`config.mk`:
```
export PLATFORM = ihp-sg13g2
export DESIGN_NAME = spine_link_adapter
export DESIGN_NICKNAME = d
export VERILOG_FILES = /design/src/rtl/noc_pkg.sv /design/src/rtl/noc_sync_fifo.sv /design/src/rtl/spine_link_adapter.sv
export SDC_FILE = /design/constraint.sdc
export NUM_CORES = 1
export LEC_CHECK = 0
export BUFFER_PORTS_ARGS = -buffer_cell sg13g2_buf_2
export CORE_MARGIN = 20
export CORE_UTILIZATION = 62
export CTS_CLUSTER_DIAMETER = 40
export DETAILED_ROUTE_END_ITERATION = 12
export PLACE_DENSITY = 0.91
export SETUP_SLACK_MARGIN = 0.05
export SYNTH_ARGS = -nofsm -noshare
export SYNTH_HDL_FRONTEND = slang
export SYNTH_SLANG_ARGS = --single-unit
```
`constraint.sdc`:
```
create_clock -name clk -period 2.8 [get_ports clk]
set_input_delay 0.42 -clock clk [delete_from_list [all_inputs] [get_ports clk]]
set_output_delay 0.42 -clock clk [all_outputs]
set_load 0.01 [all_outputs]
```
`src/rtl/noc_pkg.sv`:
```
// Shared NoC definitions: flit geometry, header decode and FIFO operation codes.
package noc_pkg;

    localparam int unsigned FLIT_W   = 16;
    localparam int unsigned DEST_W   = 6;
    localparam int unsigned DEST_MSB = 15;
    localparam int unsigned DROP_W   = 16;

    typedef enum logic [1:0] {
        FIFO_IDLE = 2'b00,
        FIFO_POP  = 2'b01,
        FIFO_PUSH = 2'b10,
        FIFO_BOTH = 2'b11
    } fifo_op_e;

    function automatic logic [DEST_W-1:0] dest_of(input logic [FLIT_W-1:0] flit);
        return flit[DEST_MSB -: DEST_W];
    endfunction

endpackage

```
`src/rtl/noc_sync_fifo.sv`:
```
// Show-ahead synchronous FIFO with separate occupancy counter; a push into a
// full FIFO is accepted only when a pop frees a slot in the same cycle.
module noc_sync_fifo
    import noc_pkg::*;
#(
    parameter  int unsigned DWIDTH = 16,
    parameter  int unsigned DEPTH  = 8,
    localparam int unsigned AW     = $clog2(DEPTH),
    localparam int unsigned CW     = AW + 1
) (
    input  logic              clk,
    input  logic              reset,
    input  logic              i_push,
    input  logic [DWIDTH-1:0] i_data,
    input  logic              i_pop,
    output logic [DWIDTH-1:0] o_head,
    output logic              o_valid,
    output logic [CW-1:0]     o_count,
    output logic              o_full
);

    logic [DWIDTH-1:0] r_mem [DEPTH];
    logic [AW-1:0]     r_wr_ptr;
    logic [AW-1:0]     r_rd_ptr;
    logic [CW-1:0]     r_count;
    logic              w_full;
    logic              w_pop;
    logic              w_push;
    fifo_op_e          w_op;

    assign w_full = (r_count == CW'(DEPTH));
    assign w_pop  = i_pop & (r_count != '0);
    assign w_push = i_push & (~w_full | w_pop);
    assign w_op   = fifo_op_e'({w_push, w_pop});

    always_ff @(posedge clk or posedge reset) begin
        if (reset) begin
            r_wr_ptr <= '0;
            r_rd_ptr <= '0;
            r_count  <= '0;
        end else begin
            if (w_push) r_wr_ptr <= r_wr_ptr + AW'(1);
            if (w_pop)  r_rd_ptr <= r_rd_ptr + AW'(1);
            case (w_op)
                FIFO_PUSH: r_count <= r_count + CW'(1);
                FIFO_POP:  r_count <= r_count - CW'(1);
                default:   r_count <= r_count;
            endcase
        end
    end

    // Storage is deliberately not reset; the head is masked by o_valid.
    always_ff @(posedge clk) begin
        if (w_push) r_mem[r_wr_ptr] <= i_data;
    end

    assign o_head  = r_mem[r_rd_ptr];
    assign o_valid = (r_count != '0);
    assign o_count = r_count;
    assign o_full  = w_full;

endmodule

```
`src/rtl/spine_link_adapter.sv`:
```
// Link stage between a router spine port and the spine interconnect: egress
// FIFO with drop counting, and a registered ingress path with dest decode.
module spine_link_adapter
    import noc_pkg::*;
#(
    parameter int unsigned DWIDTH = 16,
    parameter int unsigned DEPTH  = 8,
    parameter int unsigned ADDR_W = 6
) (
    input  logic                   clk,
    input  logic                   reset,
    input  logic [DWIDTH-1:0]      rtr_out_data,
    input  logic                   rtr_out_valid,
    output logic [DWIDTH-1:0]      spine_tx_data,
    output logic [ADDR_W-1:0]      spine_tx_dest,
    output logic                   spine_tx_valid,
    input  logic                   spine_tx_ready,
    input  logic [DWIDTH-1:0]      spine_rx_data,
    input  logic                   spine_rx_valid,
    output logic                   spine_rx_ready,
    output logic [DWIDTH-1:0]      rtr_in_data,
    output logic                   rtr_in_valid,
    output logic [ADDR_W-1:0]      rtr_in_dest_addr,
    output logic [$clog2(DEPTH):0] egress_count,
    output logic                   egress_full,
    output logic [DROP_W-1:0]      drop_cnt
);

    logic [DWIDTH-1:0] w_head;
    logic              w_valid;
    logic              w_full;
    logic              w_drop;
    logic [DROP_W-1:0] r_drop_cnt;
    logic [DWIDTH-1:0] r_rin_data;
    logic              r_rin_valid;
    logic              r_rx_ready;

    noc_sync_fifo #(
        .DWIDTH (DWIDTH),
        .DEPTH  (DEPTH)
    ) u_egress_fifo (
        .clk     (clk),
        .reset   (reset),
        .i_push  (rtr_out_valid),
        .i_data  (rtr_out_data),
        .i_pop   (spine_tx_ready),
        .o_head  (w_head),
        .o_valid (w_valid),
        .o_count (egress_count),
        .o_full  (w_full)
    );

    // A flit is lost only when the FIFO is full and nothing leaves this cycle.
    assign w_drop = rtr_out_valid & w_full & ~(w_valid & spine_tx_ready);

    always_ff @(posedge clk or posedge reset) begin
        if (reset) begin
            r_drop_cnt  <= '0;
            r_rin_data  <= '0;
            r_rin_valid <= 1'b0;
            r_rx_ready  <= 1'b0;
        end else begin
            r_rx_ready  <= 1'b1;
            r_rin_valid <= spine_rx_valid & r_rx_ready;
            if (spine_rx_valid & r_rx_ready) r_rin_data <= spine_rx_data;
            if (w_drop && r_drop_cnt != '1) r_drop_cnt <= r_drop_cnt + DROP_W'(1);
        end
    end

    generate
        if (DWIDTH == FLIT_W && ADDR_W == DEST_W) begin : g_pkg_dest
            assign spine_tx_dest    = dest_of(w_head);
            assign rtr_in_dest_addr = dest_of(r_rin_data);
        end else begin : g_generic_dest
            assign spine_tx_dest    = w_head[DWIDTH-1 -: ADDR_W];
            assign rtr_in_dest_addr = r_rin_data[DWIDTH-1 -: ADDR_W];
        end
    endgenerate

    assign spine_tx_data  = w_head;
    assign spine_tx_valid = w_valid;
    assign egress_full    = w_full;
    assign drop_cnt       = r_drop_cnt;
    assign rtr_in_data    = r_rin_data;
    assign rtr_in_valid   = r_rin_valid;
    assign spine_rx_ready = r_rx_ready;

endmodule

```
# Word-level counts from Yosys, hierarchy flattened
# Memories as Yosys holds them, arrays and structs flattened.
# Index checks and enable logic that the tools add are counted.
[word_totals]
regBits = 44
latchBits = 0
mem_bits_rw = 128
mem_bits_ro = 0
memories = 1
[classes]
addsub = 5
multipliers = 0
div = 0
order_cmp = 0
eq_ne = 4
shift = 0
n_mux = 3
n_bitwise = 8
n_reduce_logical = 3
[mem_list]
columns = ["name", "depth", "word_bits", "read_ports", "rd_clocked_by_memory_dff", "wr", "line_no", "source"]
rows = [
  ["u_egress_fifo.r_mem", 8, 16, 1, 0, 1, "noc_sync_fifo.sv:22", "logic [DWIDTH-1:0] r_mem [DEPTH];"],
]
[op_table]
columns = ["operator", "n"]
rows = [
  ["adder 16 x 1 -> 16 bit (second input constant)", 1],
  ["inequality test 16 bit (second input constant)", 1],
  ["one-hot mux 4 bit (2 select lines)", 1],
  ["adder 3 x 1 -> 3 bit (second input constant)", 2],
  ["bitwise AND 1 bit", 5],
  ["adder 4 x 1 -> 4 bit (second input constant)", 1],
  ["== test 4 bit (second input constant)", 1],
  ["nonzero test 4 bit", 1],
  ["subtractor 4 x 1 -> 4 bit (second input constant)", 1],
  ["== test 2 x 1 -> 1 bit (second input constant)", 1],
  ["== test 2 bit (second input constant)", 1],
  ["2-to-1 mux 1 bit", 2],
  ["NOT 1 bit", 2],
  ["nonzero test 2 bit", 1],
  ["logical AND 1 bit", 1],
  ["bitwise OR 1 bit", 1],
]

# Logic depth before layout (Yosys ltp)
# Gate-level depths: netlist of the first run.
[depth]
depth_word = 6
depth_mapped = 9
depth_no_buf = 4

# Modules after synthesis
# Synthesis of the first run repeated with hierarchy kept, for this count alone.
[unflattened]
cells_unflattened = 558
area_unflattened_um2 = 14787.3
[modules_own_cells]
columns = ["module", "n_inst", "cells_each", "area_each_um2"]
rows = [
  ["noc_sync_fifo", 1, 426, 12033.0],
  ["spine_link_adapter", 1, 132, 2754.3],
]

# Worst setup path after synthesis of the first run
# OpenSTA, ideal clock, no wires.
[synth_path]
path_type = "register to output"
startpoint = "register u_egress_fifo.r_rd_ptr[0]"
endpoint = "output port spine_tx_dest[5]"
arrival_ns = 1.053
path_slack_ns = 1.327
path_stages_with_launch = 6
path_buffers = 3
cell_sequence = "dfrbpq_1 -> buf_2 -> buf_2 -> mux4_1 -> mux2_1 -> buf_1"
[synth_between]
elab_chain_cells = 1
[synth_lines]
columns = ["item", "line_no", "source"]
rows = [
  ["from (decl)", "noc_sync_fifo.sv:24", "logic [AW-1:0] r_rd_ptr;"],
  ["from (signal assigned)", "noc_sync_fifo.sv:43", "if (w_pop) r_rd_ptr <= r_rd_ptr + AW'(1);"],
  ["memory read (8 x 16 bit)", "-", ""],
  ["to (decl)", "spine_link_adapter.sv:15", "output logic [ADDR_W-1:0] spine_tx_dest,"],
]
# Every way passes these cells.

# Worst setup path in the final report of the first run
# Ends and elaborated chain as after synthesis.

==> run summary, run 1 <==
Placed cell areas - 16,100 um^2
Largest net degree at the start of global routing - 17
Switching power - 2.23 mW
Wire length per cell - 30.9 um
Comb power frac - 25.5%
Final Hold Fails - 0
Max rail drop VDD - 3670 uV
N_taps - 0
Final max-slew violation count - 0
Num CTS Buffers - 49
Pwr Density - 582 nW/um^2
Pre-CTS setup slack - 0.923 ns
Dominant synthesized flop cell - dfrbpq_1
Vias in the first global route - 5,413
Synth Register Bits - 172
Worst-margin pin slew - 0.667 ns
Die ar. - 37,800 um^2
Cell-by-cell trace of the critical path - buf_1 > buf_1 > mux4_1 > mux2_1 > buf_2
Worst Hold Slack - 0.243 ns
Post-layout min period - 2.20 ns
WL final - 25,600 um
Max_slew headroom - 73.4%
Final Wtd Congestion - 0.601
Layout cell share with drive strength beyond 1 - 18.8%
Maximum root-to-sink buffer count - 3
Most common cell after layout, fill and taps aside - dfrbpq_1
Final instance area - 17,600 um^2
Latest clock arrival within the worst-skew pair - 0.37 ns
Total power - 10.3 mW
RSZ-0062 raised after global routing - false
Initial Util - 63.4%
PnR worst setup slack - 0.596 ns
Top Ports - 105
Slowest cell on the critical path - dfrbpq_1
Diode count - 0
Syn avg cell area - 26.5 um^2
Hold-fix buffers, CTS - 0
Core area - 23,300 um^2
Final setup TNS - 0 ns
Leakage - 514 nW
Syn-to-layout area delta - 19.5%
Crit path max fanout - 8
Row cnt - 40
Commonest non-fill, non-tap cells in the layout - 172 x dfrbpq_1, 167 x mux2_1, 129 x tiehi
Delay-heaviest family, CP - buffers and inverters
Antenna violations before repair - 0
CP startpoint kind - flop
Final worst-path cycle share - 78.7%
Netlist Area Pre-Place - 14,800 um^2
IO buf count - 104
CP arrival - 1.78 ns
Chip width - 194 um
CP bufs+invs - 3
Crit-path most repeated cell - buf_1
Failing checks - max-fanout violations
Sequential share of the synthesized area - 57.1%
CTS tree - built
Hold Crit Class - input port to flop
# DRC - 0
Vias - 5,018
Filler instances - 815
Die Ht - 194 um
H-tree depth - 5
Max incr delay on CP - 0.35 ns
Post-CTS setup buffers - 0
Post-CTS Resized - 0
Pins over their fanout limit - 1
Drt first pass iters - 4
Cell count after synthesis - 557
Yosys warning total - 1
First-pass GRT wire length - 38,900 um
Vias per cell - 6.06
Drt initial violations - 262
Final setup fails - 0
Sw frac - 21.7%
Antenna viol nets, final - 0
Grt total ovfl - 0
Part of the power in registers - 50.2%
Endpoint type of the worst setup path - output pin
Routed wl Metal3 - 10,800 um
Net count, final - 855
Fmax - 0.454 GHz
P_int - 8.05 mW
Outcome - finished with violations
Crit Path Category - flop to output pin
Clock Skews - 0.00803 ns
Routed wl Metal4 - 745 um
DP Wirelength - 18,600 um
Clock transition at the registers of the reported paths - 0.03 ns
Metal2 Wirelength - 14,000 um
Sink Count - 172
Clk pwr share - 24.3%
GRT Resource Usage Total - 9.18%
Root buf cell - buf_8
Post-synthesis cell type count - 30
Critical path required time - 2.38 ns
Max cap viols - 0
[flip-flops by register name (all words and copies together), names as in the netlist]
signal	flops
spine_rx_ready	1
u_egress_fifo.r_mem	128
u_egress_fifo.o_count	4
drop_cnt	16
u_egress_fifo.r_rd_ptr	3
u_egress_fifo.r_wr_ptr	3
rtr_in_data	16
rtr_in_valid	1
[worst register-to-register path: cells and delay by family (launching register included)]
family	cells	stage delay (ns)
flops	1	0.23
buf+inv	2	0.49
simple gates	3	0.77
mux	1	0.19
[layer usage]
| layer | global-route usage [%] | up-vias | share of wire [%] |
|---|---|---|---|
| Metal1 | - | 2575 | - |
| Metal3 | 14.0 | 107 | 42 |
| Metal2 | 23.4 | 2336 | 55 |
| Metal4 | 0.418 | 0 | 2.9 |
| Metal5 | 0 | - | 0 |
[power by group through the flow]
| stage | Clock (mW) | Sequential [mW] | Combinational [mW] |
|---|---|---|---|
| floorplan | 0 | 4.99 | 2.11 |
| global route | 2.61 | 5.24 | 2.80 |
| detailed placement | 0 | 5.18 | 2.61 |
| finish | 2.50 | 5.15 | 2.62 |
| global placement | 0 | 5.12 | 2.55 |
| CTS | 2.51 | 5.16 | 2.65 |
[path summary, 6_finish.rpt]
kind                                                             from                               endpoint  slack, ns  depth (start not counted)
worst min-delay path                                 spine_rx_data[2]             rtr_in_data[2]$_DFFE_PP0P_       0.24                          2
worst max register to register   u_egress_fifo.o_count[3]$_DFFE_PP0P_    u_egress_fifo.r_mem[4][2]$_DFFE_PP_       1.00                          6
worst max-delay path            u_egress_fifo.r_rd_ptr[0]$_DFFE_PP0P_                       spine_tx_dest[5]       0.60                          5
max in group asynchronous                                       reset                drop_cnt[0]$_DFFE_PP0P_       1.90                          4
worst min register to register  u_egress_fifo.r_wr_ptr[1]$_DFFE_PP0P_  u_egress_fifo.r_wr_ptr[1]$_DFFE_PP0P_       0.31                          1
min in group asynchronous                                       reset                drop_cnt[6]$_DFFE_PP0P_       0.39                          2
[cells in the mapped netlist, types with 8 or more instances]
| library cell | n | share of area [%] |
|---|---|---|
| and4_1 | 8 | 0.79 |
| a21oi_1 | 9 | 0.55 |
| mux2_1 | 167 | 21 |
| nand3_1 | 11 | 0.68 |
| nor2_1 | 9 | 0.44 |
| buf_8 | 15 | 2.4 |
| buf_1 | 39 | 1.9 |
| dfrbpq_1 | 172 | 57 |
| nand4_1 | 14 | 1.0 |
| mux4_1 | 32 | 8.3 |
| xnor2_1 | 10 | 0.98 |
| nand2_1 | 13 | 0.64 |
[cell type report]
| class | instances | area (um^2) | area share (%) |
|---|---|---|---|
| timing repair buffer | 150 | 1280 | 7.24 |
| clock inverter | 12 | 65.3 | 0.370 |
| tie | 129 | 936 | 5.30 |
| multi-input combinational | 309 | 5400 | 30.6 |
| sequential | 172 | 8430 | 47.7 |
| clock buffer | 49 | 1500 | 8.52 |
| inverter | 7 | 38.1 | 0.216 |
[cells by family after synthesis]
group | Yosys count | synth area share, %
AOI/OAI and AO/OA | 18 | 1.15
xor gates and xnor gates | 14 | 1.38
buffers and inverters | 75 | 6.32
DFF | 172 | 57.1
muxes | 199 | 28.8
other | 1 | 0.0491
and+or+nand+nor | 78 | 5.27
[per-stage QoR]
step | cells | utilization, %
floorplan | 685 | -
global placement | 767 | 69.0
detailed placement | 767 | 69.0
CTS | 828 | 75.8
global route | 828 | 75.8
finish | 828 | 75.8
Note: power is estimated with default switching activity, not from simulation.
==> run 2: changes to the inputs <==
Settings changed: CORE_UTILIZATION 62 to 52, PLACE_DENSITY 0.91 to 0.82.
Clock period 2.8 ns to 1.8 ns, I/O delays scaled along.
==> run summary, run 2 (synthesis results as in run 1) <==
Post-CTS setup buffers - 0 (unchanged)
Vias - 4,947 (was 5,018)
Hold endpoint - rtr_in_data[3]$_DFFE_PP0P_ (was rtr_in_data[2]$_DFFE_PP0P_)
Crit path max fanout - 8 (unchanged)
Fmax - 0.599 GHz
Worst Setup SP - u_egress_fifo.r_rd_ptr[1]$_DFFE_PP0P_ (was u_egress_fifo.r_rd_ptr[0]$_DFFE_PP0P_)
Clock Skews - 0.00467 ns (was 0.00803 ns)
Crit-path most repeated cell - buf_2 (was buf_1)
Wire length per cell - 30.6 um (was 30.9 um)
Crit Path Category - flop to output pin (unchanged)
Sink Count - 172 (unchanged)
Max_slew headroom - 71.3% (was 73.4%)
Max cap viols - 0 (unchanged)
Final max-slew violation count - 0 (unchanged)
N_taps - 0 (unchanged)
Outcome - finished with violations (unchanged)
Final Hold Fails - 0 (unchanged)
Syn-to-layout area delta - 20.2% (was 19.5%)
Most common cell after layout, fill and taps aside - dfrbpq_1 (unchanged)
Die Ht - 209 um (was 194 um)
Failing checks - max-fanout violations (unchanged)
Leakage - 745 nW (was 514 nW)
Hold Crit Class - input port to flop (unchanged)
First-pass GRT wire length - 38,800 um (was 38,900 um)
Post-layout min period - 1.67 ns
Antenna viol nets, final - 0 (unchanged)
Cell-by-cell trace of the critical path - buf_2 > buf_4 > mux4_1 > mux2_1 > buf_2 (was buf_1 > buf_1 > mux4_1 > mux2_1 > buf_2)
Vias per cell - 5.96 (was 6.06)
Max incr delay on CP - 0.26 ns (was 0.35 ns)
Slowest cell on the critical path - dfrbpq_2 (was dfrbpq_1)
CP arrival - 1.40 ns (was 1.78 ns)
R2R Path End - u_egress_fifo.r_mem[3][3]$_DFFE_PP_ (was u_egress_fifo.r_mem[4][2]$_DFFE_PP_)
Min-delay src - spine_rx_data[3] (was spine_rx_data[2])
Hold Path Stages - 2 (unchanged)
Num CTS Buffers - 49 (unchanged)
Drt first pass iters - 4 (unchanged)
Largest net degree at the start of global routing - 17 (unchanged)
Worst-margin pin slew - 0.720 ns (was 0.667 ns)
Initial Util - 54.1% (was 63.4%)
Non-filler cells in the finished layout - 830 (was 828)
Routed wl Metal4 - 433 um (was 745 um)
H-tree depth - 5 (unchanged)
Die ar. - 43,500 um^2 (was 37,800 um^2)
Clock transition at the registers of the reported paths - 0.03 ns (about the same)
Row cnt - 43 (was 40)
Vias in the first global route - 5,520 (was 5,413)
Metal2 Wirelength - 13,700 um (was 14,000 um)
Drt initial violations - 245 (was 262)
Commonest non-fill, non-tap cells in the layout - 170 x dfrbpq_1, 167 x mux2_1, 129 x tiehi (was 172 x dfrbpq_1, 167 x mux2_1, 129 x tiehi)
Latest clock arrival within the worst-skew pair - 0.37 ns (about the same)
Final worst-path cycle share - 92.7%
R2R Setup Slk - 0.16 ns (was 1.00 ns)
Root buf cell - buf_8 (unchanged)
IO buf count - 104 (unchanged)
Diode count - 0 (unchanged)
DP Wirelength - 18,400 um (was 18,600 um)
WL final - 25,400 um (was 25,600 um)
Maximum root-to-sink buffer count - 3 (unchanged)
Layout cell share with drive strength beyond 1 - 21.4% (was 18.8%)
Max rail drop VDD - 8460 uV (was 3670 uV)
Reg-to-Reg Start - u_egress_fifo.o_count[0]$_DFFE_PP0P_ (was u_egress_fifo.o_count[3]$_DFFE_PP0P_)
Chip width - 209 um (was 194 um)
Pwr Density - 903 nW/um^2 (was 582 nW/um^2)
Biggest register - u_egress_fifo.r_mem (unchanged)
Worst Reg-to-Reg Cells - 5 (was 6)
Max reg flops - 128 (unchanged)
Endpoint type of the worst setup path - output pin (unchanged)
CP startpoint kind - flop (unchanged)
Pins over their fanout limit - 1 (unchanged)
Net count, final - 857 (was 855)
Final setup TNS - 0 ns (unchanged)
# DRC - 0 (unchanged)
Final setup fails - 0 (unchanged)
Core area - 27,300 um^2 (was 23,300 um^2)
CTS tree - built (unchanged)
Grt total ovfl - 0 (unchanged)
Top Ports - 105 (unchanged)
Critical path required time - 1.53 ns (was 2.38 ns)
Filler instances - 1,190 (was 815)
Inst Count DP - 769 (was 767)
Antenna violations before repair - 0 (unchanged)
Routed wl Metal3 - 11,200 um (was 10,800 um)
Final Wtd Congestion - 0.607 (was 0.601)
GRT Resource Usage Total - 7.89% (was 9.18%)
RSZ-0062 raised after global routing - false (unchanged)
[run 2: cell count changes in the layout (fill, tap and decap cells not counted)]
| cell | delta |
|---|---|
| buf_2 | +14 |
| dfrbpq_1 | -2 |
| buf_4 | +4 |
| buf_8 | +2 |
| dfrbpq_2 | +2 |
| buf_1 | -18 |
[run 2: metal layers]
| layer | part of all wire, % | track usage (%) |
|---|---|---|
| Metal5 | 0 | 0 |
| Metal4 | 1.7 | 0.186 |
| Metal2 | 54 | 19.6 |
| Metal3 | 44 | 12.5 |
[run 2: critical path, delay by kind of cell (launching register included)]
| kind | cells | cell delay (ns) |
|---|---|---|
| multiplexers | 2 | 0.33 |
| flip-flops | 1 | 0.26 |
| buffers and inverters | 3 | 0.45 |
[run 2: how the worst max path moves through the flow]
stage / to / slack [ns] / depth (start not counted)
global route: u_egress_fifo.r_mem[4][12]$_DFFE_PP_ / 0.05 / 5
detailed placement: u_egress_fifo.r_mem[4][12]$_DFFE_PP_ / 0.16 / 5
finish: spine_tx_data[9] / 0.13 / 5
global placement: u_egress_fifo.r_mem[3][4]$_DFFE_PP_ / 0.20 / 5
CTS: spine_tx_data[9] / 0.08 / 5
floorplan: spine_tx_dest[5] / 0.48 / 5
[run 2: what timing repair did]
action | CTS | global route
pin swaps | 0 | 1
setup endpoints to repair | 13 | 12
hold buffers | 0 | 0
resized for setup | 3 | 1
[run 2: final cells by class]
cell class | count | area (um^2) | share of cell area (%)
flip-flops and latches | 172 | 8430 | 47.5
multi-input cells | 309 | 5400 | 30.4
clock buffers | 49 | 1500 | 8.47
repair buffers | 152 | 1380 | 7.77
tie cells | 129 | 936 | 5.27
clock inverters | 12 | 65.3 | 0.368
inverters | 7 | 38.1 | 0.215
[run 2: metrics by stage]
step	instance area, um^2	worst slack (ns)	utilization (%)	power, mW	hold slack (ns)
2_1_floorplan	15700	0.477	-	11.0	0.282
3_3_place_gp	16200	0.203	59.2	12.0	0.284
5_1_grt	17800	0.0503	65.0	16.7	0.0706
3_5_place_dp	16200	0.160	59.2	12.2	0.288
4_1_cts	17700	0.0793	65.0	16.1	0.0773
6_report	17800	0.131	65.0	16.0	0.0943
[run 2: report_power, final]
part	total (mW)	switching, mW	internal [mW]
clock	3.90	1.24	2.65
sequential	7.98	0.628	7.35
combinational	4.16	1.59	2.57
total	16.0	3.45	12.6
==> run 3: changes to the inputs <==
Settings changed: ABC_AREA set to 1, CELL_PAD_IN_SITES_DETAIL_PLACEMENT set to 1, CELL_PAD_IN_SITES_GLOBAL_PLACEMENT set to 1, CORE_UTILIZATION 52 to 42.
==> run summary, run 3 <==
Outcome - finished with violations (unchanged)
Failing checks - max-fanout violations (unchanged)
N_taps - 0 (unchanged)
Initial Util - 43.6% (was 54.1%)
WL final - 32,800 um (was 25,400 um)
Commonest non-fill, non-tap cells in the layout - 167 x dfrbpq_1, 133 x buf_2, 129 x tiehi (was 170 x dfrbpq_1, 167 x mux2_1, 129 x tiehi)
Non-filler cells in the finished layout - 1,172 (was 830)
Die Ht - 224 um (was 209 um)
CP bufs+invs - 6 (was 3)
Drt initial violations - 292 (was 245)
Vias - 6,695 (was 4,947)
Crit-path most repeated cell - buf_1 (was buf_2)
Final Hold Fails - 0 (unchanged)
Hold endpoint - u_egress_fifo.r_mem[4][1]$_DFFE_PP_ (was rtr_in_data[3]$_DFFE_PP0P_)
Util after Layout - 56.3% (was 65.0%)
Sink Count - 172 (unchanged)
Vias in the first global route - 7,111 (was 5,520)
Final Wtd Congestion - 0.526 (was 0.607)
CP startpoint kind - flop (unchanged)
Hold-fix buffers, CTS - 0 (unchanged)
Most common cell after layout, fill and taps aside - dfrbpq_1 (unchanged)
Critical path required time - 2.06 ns (was 1.53 ns)
Max reg flops - 128 (unchanged)
R2R Path End - drop_cnt[11]$_DFFE_PP0P_ (was u_egress_fifo.r_mem[3][3]$_DFFE_PP_)
Max rail drop VDD - 16,300 uV (was 8460 uV)
Post-synthesis cell type count - 26 (was 30)
Root buf cell - buf_8 (unchanged)
Delay-heaviest family, CP - simple AND/OR/NAND/NOR gates (was buffers and inverters)
Metal2 Wirelength - 19,000 um (was 13,700 um)
Leakage - 888 nW (was 745 nW)
Syn avg cell area - 17.4 um^2 (was 26.5 um^2)
Hold Crit Class - input port to flop (unchanged)
Die ar. - 50,200 um^2 (was 43,500 um^2)
Largest net degree at the start of global routing - 17 (unchanged)
Final worst-path cycle share - 93.8% (was 92.7%)
Crit Path Category - flop to flop (was flop to output pin)
CTS tree - built (unchanged)
Inst Count DP - 1,085 (was 769)
Routed wl Metal4 - 643 um (was 433 um)
Max_slew headroom - 89.0% (was 71.3%)
Dominant synthesized flop cell - dfrbpq_1 (unchanged)
Num CTS Buffers - 49 (unchanged)
RSZ-0062 raised after global routing - true (was false)
# DRC - 0 (unchanged)
Synth top cells by count - 172 x dfrbpq_1, 124 x nand2_1, 108 x o21ai_1, 71 x a21oi_1, 62 x inv_1 (was 172 x dfrbpq_1, 167 x mux2_1, 39 x buf_1, 32 x mux4_1, 15 x buf_8)
Net count, final - 1,199 (was 857)
Hold Path Stages - 3 (was 2)
Sequential share of the synthesized area - 59.2% (was 57.1%)
Worst-margin pin slew - 0.277 ns (was 0.720 ns)
Wire length per cell - 28.0 um (was 30.6 um)
Drt first pass iters - 4 (unchanged)
Post-synth top area share - 59.2% (was 57.1%)
H-tree depth - 5 (unchanged)
Final max-slew violation count - 0 (unchanged)
Antenna viol nets, final - 0 (unchanged)
Top Ports - 105 (unchanged)
Final setup fails - 0 (unchanged)
Crit path max fanout - 4 (was 8)
Pins over their fanout limit - 1 (unchanged)
IO buf count - 104 (unchanged)
Netlist Area Pre-Place - 14,200 um^2 (was 14,800 um^2)
Clock transition at the registers of the reported paths - 0.03 ns (about the same)
Max cap viols - 0 (unchanged)
Row cnt - 47 (was 43)
Diode count - 0 (unchanged)
Top cells by area, synth - dfrbpq_1 59%, o21ai_1 6.9%, nand2_1 6.3%, a21oi_1 4.5%, mux2_1 3.3% (was dfrbpq_1 57%, mux2_1 21%, mux4_1 8.3%, buf_8 2.4%, buf_1 1.9%)
Pwr Density - 857 nW/um^2 (was 903 nW/um^2)
Count leader, synth - dfrbpq_1 (unchanged)
Biggest register - u_egress_fifo.r_mem (unchanged)
Layout cell share with drive strength beyond 1 - 21.2% (was 21.4%)
First-pass GRT wire length - 48,800 um (was 38,800 um)
Vias per cell - 5.71 (was 5.96)
Syn-to-layout area delta - 29.2% (was 20.2%)
Slowest cell on the critical path - dfrbpq_2 (unchanged)
Cell-by-cell trace of the critical path - nand2_2 > nor3_2 > nand4_1 > nor3_2 > buf_1 > buf_1 > buf_1 > buf_1 > buf_1 > inv_1 > nor2_1 > nand2_1 > xnor2_1 > nand3_1 > nand2_2 (was buf_2 > buf_4 > mux4_1 > mux2_1 > buf_2)
Endpoint type of the worst setup path - flop (was output pin)
Yosys warning total - 1 (unchanged)
Clock Skews - 0.00955 ns (was 0.00467 ns)
Routed wl Metal3 - 13,200 um (was 11,200 um)
Fmax - 0.592 GHz (was 0.599 GHz)
Cell count after synthesis - 819 (was 557)
GRT Resource Usage Total - 8.27% (was 7.89%)
Worst Reg-to-Reg Cells - 15 (was 5)
Core area - 32,700 um^2 (was 27,300 um^2)
Post-layout min period - 1.69 ns (was 1.67 ns)
Reg-to-Reg Start - drop_cnt[1]$_DFFE_PP0P_ (was u_egress_fifo.o_count[0]$_DFFE_PP0P_)
Grt total ovfl - 0 (unchanged)
Max incr delay on CP - 0.21 ns (was 0.26 ns)
Maximum root-to-sink buffer count - 3 (unchanged)
Chip width - 224 um (was 209 um)
Latest clock arrival within the worst-skew pair - 0.38 ns (was 0.37 ns)
Synth Register Bits - 172 (unchanged)
CP arrival - 1.95 ns (was 1.40 ns)
Min-delay src - rtr_out_data[1] (was spine_rx_data[3])
Post-synth top area cell - dfrbpq_1 (unchanged)
DP Wirelength - 23,200 um (was 18,400 um)
Antenna violations before repair - 0 (unchanged)
R2R Setup Slk - 0.11 ns (was 0.16 ns)
-- run 3: cell count changes after synthesis, sizes merged, moves of 11 or more --
cell	delta
nor2	+49
mux4	-32
inv	+55
nand4	-12
mux2	-141
a21oi	+62
nand2	+133
nor3	+11
o21ai	+101
a22oi	+20
a221oi	+20
-- run 3: logic make-up (layout without fill, tap and decap cells) --
logic type	count (synthesis)	count (layout)	synth area share [%]
xor gates and xnor gates	18	18	1.84
DFF	172	172	59.2
muxes	26	26	3.31
other	1	129	0.0510
AOI/OAI and AO/OA	221	221	15.1
and+or+nand+nor	258	258	14.7
buffers and inverters	123	348	5.76
-- run 3: stage by stage --
stage	worst slack [ns]	power, mW	setup TNS (ns)	instance area [um^2]	hold slack [ns]
2_1_floorplan	0.239	9.90	0	15200	0.266
3_3_place_gp	0.105	11.3	0	16300	0.277
3_5_place_dp	-0.0409	11.5	-0.201	16300	0.279
4_1_cts	0.00134	15.5	0	18000	0.0376
5_1_grt	-0.0416	16.5	-0.0813	18400	0.0352
6_report	0.111	15.8	0	18400	0.0662
-- run 3: worst max path at each step --
stage	from	endpoint	slack [ns]	depth (start not counted)
floorplan	drop_cnt[0]$_DFFE_PP0P_	drop_cnt[4]$_DFFE_PP0P_	0.24	12
global placement	drop_cnt[0]$_DFFE_PP0P_	drop_cnt[3]$_DFFE_PP0P_	0.10	11
detailed placement	drop_cnt[0]$_DFFE_PP0P_	drop_cnt[2]$_DFFE_PP0P_	-0.04	11
CTS	u_egress_fifo.r_rd_ptr[0]$_DFFE_PP0P_	spine_tx_data[11]	0.001	6
global route	drop_cnt[1]$_DFFE_PP0P_	drop_cnt[11]$_DFFE_PP0P_	-0.04	15
finish	drop_cnt[1]$_DFFE_PP0P_	drop_cnt[11]$_DFFE_PP0P_	0.11	15
-- run 3: per-layer routing --
layer	share of wire (%)	GRT usage (%)
Metal2	58	21.3
Metal3	40	12.7
Metal4	2.0	0.0869
Metal5	0	0
-- run 3: layout make-up --
type	instances	area [um^2]
tie	129	936
sequential	172	8440
clock buffer	49	1500
clock inverter	12	65.3
timing repair buffer	225	2030
inverter	62	357
fill	2168	14300
multi-input combinational	523	5060
-- run 3: worst register-to-register path, stage delays in order, from the launching register on --
cell      delay [ns]
dfrbpq_2        0.21
nand2_2         0.08
nor3_2          0.12
nand4_1         0.16
nor3_2          0.15
buf_1           0.11
buf_1           0.08
buf_1           0.07
buf_1           0.07
buf_1           0.08
inv_1           0.04
nor2_1          0.09
nand2_1         0.08
xnor2_1         0.08
nand3_1         0.10
nand2_2         0.05
-- run 3: timing repair --
item,4_1_cts,5_1_grt
resized for setup,14,51
endpoints found under the setup margin,38,132
setup buffers,7,21
pin swaps,6,14
-- run 3: where the power goes --
group          switching [mW]  internal (mW)
Sequential              0.568           7.23
Combinational            2.35           1.66
Clock                    1.29           2.66
